--- src/rtl/sync_hazard_monitor.sv ---
// Runtime checker for a synchronous model of an asynchronous circuit: tracks excitation,
// flags semi-modularity hazards and deadlock, and counts effective and null firings.
module sync_hazard_monitor #(
  parameter int N           = 8,
  parameter int FIRE_W      = 4,
  parameter int QUIET_LIMIT = 4,
  parameter int CNT_W       = 16
) (
  input  logic                 clk,
  input  logic                 reset,
  input  logic [FIRE_W-1:0]    fire,
  input  logic [N-1:0]         cur,
  input  logic [N-1:0]         nxt,
  output logic [N-1:0]         excited,
  output logic                 hazard,
  output logic [$clog2(N)-1:0] hazard_idx,
  output logic                 deadlock,
  output logic [CNT_W-1:0]     fire_count,
  output logic [CNT_W-1:0]     null_count,
  output logic [1:0]           state
);

  localparam int IDX_W = $clog2(N);

  typedef enum logic [1:0] {
    PRIME   = 2'd0,
    MONITOR = 2'd1,
    FAULT   = 2'd2
  } state_t;

  state_t              state_q, state_d;
  logic [N-1:0]        exc_now, dis;
  logic [N-1:0]        exc_prev_p1;
  logic [FIRE_W-1:0]   fire_prev_p1;
  logic [7:0]          quiet_q;
  logic                eff, hazard_set, quiet_now, quiet_hit, counting;

  function automatic logic [CNT_W-1:0] sat_inc(input logic [CNT_W-1:0] v);
    return (&v) ? v : v + CNT_W'(1);
  endfunction

  function automatic logic [IDX_W-1:0] lowest_idx(input logic [N-1:0] v);
    logic [IDX_W-1:0] idx;
    idx = '0;
    for (int i = N - 1; i >= 0; i--) begin
      if (v[i]) idx = IDX_W'(i);
    end
    return idx;
  endfunction

  // Stage p0: combinational excitation, effective-firing and disabling terms
  always_comb begin
    exc_now = cur ^ nxt;
    eff     = 1'b0;
    dis     = '0;
    for (int i = 0; i < N; i++) begin
      if ((fire == FIRE_W'(i)) && exc_now[i]) eff = 1'b1;
      // A signal that fired last cycle has legitimately left the excited set.
      dis[i] = exc_prev_p1[i] && !exc_now[i] && (fire_prev_p1 != FIRE_W'(i));
    end
  end

  assign counting  = (state_q == MONITOR) || (state_q == FAULT);
  assign quiet_now = (exc_now == '0);
  assign quiet_hit = quiet_now && (quiet_q >= 8'(QUIET_LIMIT - 1));

  always_comb begin
    state_d    = state_q;
    hazard_set = 1'b0;
    case (state_q)
      PRIME:   state_d = MONITOR;
      MONITOR: begin
        if (|dis) begin
          hazard_set = 1'b1;
          state_d    = FAULT;
        end
      end
      FAULT:   state_d = FAULT;
      default: state_d = PRIME;
    endcase
  end

  always_ff @(posedge clk) begin
    if (reset) state_q <= PRIME;
    else       state_q <= state_d;
  end

  // Stage p1: registered history, sticky flags and counters
  always_ff @(posedge clk) begin
    if (reset) begin
      exc_prev_p1  <= '0;
      fire_prev_p1 <= '1;
      excited      <= '0;
      hazard       <= 1'b0;
      hazard_idx   <= '0;
      deadlock     <= 1'b0;
      fire_count   <= '0;
      null_count   <= '0;
      quiet_q      <= '0;
    end else begin
      exc_prev_p1  <= exc_now;
      fire_prev_p1 <= fire;
      excited      <= exc_now;
      if (hazard_set) begin
        hazard     <= 1'b1;
        hazard_idx <= lowest_idx(dis);
      end
      if (counting) begin
        if (eff) fire_count <= sat_inc(fire_count);
        else     null_count <= sat_inc(null_count);
        if (!quiet_now) begin
          quiet_q <= '0;
        end else if (quiet_hit) begin
          quiet_q  <= 8'(QUIET_LIMIT);
          deadlock <= 1'b1;
        end else begin
          quiet_q <= quiet_q + 8'd1;
        end
      end
    end
  end

  assign state = state_q;

endmodule
--- config.mk ---
export PLATFORM = ihp-sg13g2
export DESIGN_NAME = sync_hazard_monitor
export DESIGN_NICKNAME = d
export VERILOG_FILES = /design/src/rtl/sync_hazard_monitor.sv
export SDC_FILE = /design/constraint.sdc
export NUM_CORES = 1
export LEC_CHECK = 0
export BUFFER_PORTS_ARGS = -buffer_cell sg13g2_buf_2
export CAP_MARGIN = 5
export CORE_UTILIZATION = 35
export DETAILED_ROUTE_END_ITERATION = 10
export HOLD_SLACK_MARGIN = 0.12
export PLACE_DENSITY = 0.65
export SKIP_LAST_GASP = 1
export SYNTH_ARGS = -nofsm -noshare
export SYNTH_HDL_FRONTEND = slang
export SYNTH_SLANG_ARGS = --single-unit
export TNS_END_PERCENT = 5
--- constraint.sdc ---
create_clock -name clk -period 1.6 [get_ports clk]
set_input_delay 0.08 -clock clk [delete_from_list [all_inputs] [get_ports clk]]
set_output_delay 0.08 -clock clk [all_outputs]
set_load 0.02 [all_outputs]
Yosys cells after proc, flatten, opt, wreduce, memory -nomap -nowiden. Index checks and enable logic that the tools add are counted.

Flip-flop bits (word level): 59.

Add/sub/neg operators: 3. Order comparisons: 1. Equal/unequal tests: 17. Mux-type cells: 22. Bitwise operators: 4. Reductions and logical operators: 44.

Operators by type and width (number): $add A16 B1 Y16 const B (2); $reduce_and A16 Y1 (2); $logic_and A1 B1 Y1 (25); $mux W3 (8); $eq A4 B3 Y1 const B (4); $mux W8 (2); $ne A4 B3 Y1 const B (4); $mux W1 (10); $reduce_and A3 Y1 (3); $add A8 B1 Y8 const B (1); $eq A4 B2 Y1 const B (2); $ge A8 B2 Y1 const B (1); $logic_not A1 Y1 (8); $logic_not A8 Y1 (1); $ne A4 B2 Y1 const B (2); $reduce_or A8 Y1 (1); $xor A8 B8 Y8 (1); $pmux W2 S3 (1); $eq A4 B1 Y1 const B (1); $logic_not A4 Y1 (1); $ne A4 B1 Y1 const B (1); $reduce_bool A4 Y1 (1); $not A1 Y1 (3); $eq A2 B1 Y1 const B (1); other kinds (5) (5).

Depth between registers and ports, before layout.
Depth in word-level cells: 12. Gate-level depth with buffers: 8. Mapped depth without buffers: 6.

Worst setup path before layout. OpenSTA, ideal clock, no wires.

Path kind: register to register. From: register fire_count[0]. To: register fire_count[12]. Library setup time: 118 ps. Data arrival time: 1184 ps. Required time: 1482 ps. Setup slack: 298 ps. Stages on the path, launching flop included: 7. Clock period less this slack: 1302 ps. Path through: dfrbpq_1 > and4_2 > nand4_1 > nand2b_1 > nor3_2 > nand4_1 > mux2_1.

Cells in the longest elaborated chain, start to end: 3.

RTL lines: from (decl) (RTL line 18) `output logic [CNT_W-1:0] fire_count,`; from (signal assigned) (RTL line 109) `if (eff) fire_count <= sat_inc(fire_count);`; branches (longest 3 deep; another with $add A16 B1 Y16).

Parallel ways; which one is timed is not known. A chain may end at the register's enable or synchronous reset.

Worst setup path in the final report.
From: input nxt[2]. To: register null_count[15].

Cells in the longest elaborated chain, start to end: 10.

RTL lines: from (decl) (RTL line 13) `input logic [N-1:0] nxt,`; $xor A8 B8 Y8 (RTL line 53) `exc_now = cur ^ nxt;`; $logic_and A1 B1 Y1 (RTL line 57) `if ((fire == FIRE_W'(i)) && exc_now[i]) eff = 1'b1;`; $mux W1 (6 in a row) (RTL line 57); $not A1 Y1 (no source line); $reduce_and A3 Y1 (no source line); to (signal assigned) (RTL line 110) `else null_count <= sat_inc(null_count);`; to (decl) (RTL line 19) `output logic [CNT_W-1:0] null_count,`.

Every way passes these cells.

==> results.md <==
- Syn-to-layout area delta: 27.4%
- Worst EP arrival: about 1.6 ns
- Compound-Gate Fraction of Synth Area: 8.27%
- CP Class: input pin to register
- Die ar.: 25600 um2
- Reg2Reg Launch Point: fire_prev_p1[1]
- Setup Buffers After CTS: 0
- Synth warn: 1
- Vias: around 2700
- Pin count of the biggest net entering global routing: 9
- Top FF cell, synth: dfrbpq_1
- Post-synthesis mux area share: around 5%
- Worst VDD drop: 7.92 mV
- Final hold violation count: 0
- DRC viols: 0
- Hold_sp: cur[0]
- Total wire length: ~11000 um
- Synth area leaders: dfrbpq_1, nor2_1, xor2_1
- Switching fraction of total power: 19.4%
- CTS Buf Count: 9
- Outcome: completed
- Max-Cap Viols: 0
- Final #Nets: 510
- Die Span X: 160 um
- # fillers: 929
- Clock skew: around 0.0071 ns
- Cell Int Power: roughly 2.3 mW
- Mapped cell area: between 5000 and 6000 um2
- Grt total ovfl: 0
- Multi-input logic area: 2640 um2
- CTS Hold Buffers Added: 21
- Worst-path clk slew: 0.05 ns
- Vias in the first global route: 2673
- Max-fanout violation count: 0
- Final period util: around 93%
- Post-CTS sizing: 0
- Routability Congestion: 0.489
- Period minus WS final: between 1 and 1.5 ns
- Main combinational cell family by area after synthesis: simple AND/OR/NAND/NOR gates
- Register area share after synthesis: 48.3%
- Avg Cell Area, Syn: about 17 um2
- Std cell rows: 32
- Post-synthesis simple-gate area fraction: 26.6%
- Static leakage: approximately 530 nW
- Distinct cells, synth: 34
- WL per Instance: ~22 um
- Post-synthesis xor/xnor area fraction: slightly above 8%
- Critical path required time: between 1.5 and 2 ns
- Normalized max-slew margin: 91.3%
- Crit path top cell by count: buf_2
- Initial Util: 36.3%
- First-pass GRT wire length: around 17000 um
- CTS tree: done
- Crit path from: nxt[2]
- Post-Syn Instances: approximately 330
- Core Box Area: about 15000 um2
- DR vias/cell: 5.57
- Hold Crit Class: input pin to register
- Comb power frac: a little over an eighth
- Register area: 2650 um2
- Setup TNS Final: 0 ns
- # port buffers: between 60 and 70
- Worst Path Buf+Inv: 4
- Net Sw Power: 545 uW
- DP HPWL: 8320 um
- Slew Viols, Final: 0
- P per Cell Area: approximately 400 nW/um2
- Critical Path Max Stage Delay: roughly 0.36 ns
- Io pins: between 60 and 70
- DRT Pass-1 Iters: 4
- Final setup violation count: 0
- Sequential power share: about two thirds
- Clk buf depth: 2
- CTS Root Cell: buf_4
- Share of layout cells above drive strength 1: about 17%
- CTS Sinks: 54
- Initial antenna violation count: 0
- Worst-Skew Late Latency: between 0.2 and 0.25 ns
- Finished Cell Area: ~7000 um2
- Setup crit end kind: register
- H-tree levels: 3
- Antenna cells: 0
- Top cell type's share of synthesized area: 48.3%
- Maximum fanout along the worst path: 7
- Clk pwr share: a little under a fifth
- FF+latch count, synth: 54
- Tap Cells: 0
- Critical path's top delay family: buffers and inverters
- Chip Height: 160 um
- Synth area leader: dfrbpq_1
- Cell Area, Placed: about 6500 um2
- Worst slew pin tran: around 0.22 ns
- Max Clk Rate: 669 MHz
- CP Launch Type: input pin
- RSZ-0062 raised after global routing: no
- Detail Route Antenna Nets: 0
- Gr usage total: under 10%
- Crit-path cells: dlygate4sd3_1, buf_2, xor2_1, mux4_1, a22oi_1, buf_2, buf_1, and3_1, nand3_1, a21oi_1
- Number of DRC markers in iteration 0: between 100 and 150
- Worst path slowest cell: dlygate4sd3_1
==> layer usage <==
metal   part of all wire (%)  wire length (um)  global-route usage (%)  vias to the layer above
Metal3                    44              4720                    8.70                       40
Metal1                     -                 -                       -                     1454
Metal2                    55              5870                    14.9                     1224
Metal5                     0                 0                       0                        -
Metal4                   1.2               124                  0.0705                        0
==> cells by family (layout without fill, tap and decap cells) <==
kind of cell / Yosys count / count (layout)
and+or+nand+nor: 160 / 160
DFF: 54 / 54
muxes: 13 / 13
xor gates and xnor gates: 31 / 31
AOI/OAI and AO/OA: 44 / 44
buffers and inverters: 24 / 132
other: 1 / 54
==> cell type report <==
type	instances	area share [%]
clock buffers	9	1.87
clock inverters	2	0.156
inverters	13	1.01
multi-input cells	248	37.7
flip-flops and latches	54	37.9
tie cells	54	5.61
repair buffers	108	15.7
==> flip-flops by register name, summed over array words and instances, names as in the netlist <==
register and flops:
fire_count 16, state 2, null_count 16, hazard_idx 3, deadlock 1, exc_prev_p1 8
hazard 1, quiet_q 3, fire_prev_p1 4
==> metrics by stage <==
| step | setup WS (ns) | hold WS [ns] | total power [mW] | cells | util, % |
|---|---|---|---|---|---|
| CTS | 0.119 | 0.292 | 2.83 | 488 | 46.3 |
| global placement | 0.273 | 0.267 | 2.27 | 456 | 43.1 |
| floorplan | 0.298 | 0.189 | 2.16 | 380 | - |
| finish | 0.106 | 0.293 | 2.80 | 488 | 46.3 |
| global route | 0.0391 | 0.312 | 2.92 | 488 | 46.3 |
| detailed placement | 0.250 | 0.269 | 2.27 | 456 | 43.1 |
==> placed cells by master, fill, tap and decap left out, drive strengths merged, types with 11 or more instances in the layout <==
cell type and count:
nor3 11, xor2 20, inv 15, nand4 14
tiehi 54, xnor2 11, buf 96, dlygate4sd3 21
nand3 16, nor2b 15, a21oi 18, o21ai 11
mux2 11, nor2 44, nand2 20, dfrbpq 54
==> cells in the mapped netlist, types with 3 or more instances <==
cell      instances
buf_4             3
mux2_1           11
nor2b_1          15
a22oi_1           7
nand2_1          20
and3_1            3
dfrbpq_1         54
xnor2_1          11
nor3_1           10
a21oi_1          17
nand3_1          16
buf_1             5
a21o_1            4
nor2_1           43
nand2b_1          5
or2_1             4
and4_1            7
nor4_1            6
xor2_1           20
inv_1            13
and2_1           10
a221oi_1          4
o21ai_1          11
nand4_1          14
==> worst register-to-register path, stage by stage, from the launching register on <==
cell	delay [ns]
dfrbpq_1	0.27
inv_1	0.12
nor4_1	0.23
a22oi_1	0.15
a21oi_1	0.14
a21o_1	0.19
mux2_1	0.18
==> power by group through the flow <==
stage / registers, mW / clock network, mW / logic [mW]
floorplan: 1.96 / 0 / 0.197
global placement: 1.93 / 0 / 0.333
detailed placement: 1.94 / 0 / 0.338
CTS: 1.91 / 0.536 / 0.382
global route: 1.91 / 0.586 / 0.425
finish: 1.91 / 0.508 / 0.383
==> final timing paths <==
kind / end / slack [ns] / depth (start not counted)
setup / recovery: null_count[15] / 0.11 / 10
setup reg to reg: hazard_idx[0] / 0.20 / 6
hold reg to reg: hazard / 0.30 / 2
hold / removal: quiet_q[2] / 0.29 / 5
No activity file was read; power rests on OpenSTA's default activity.
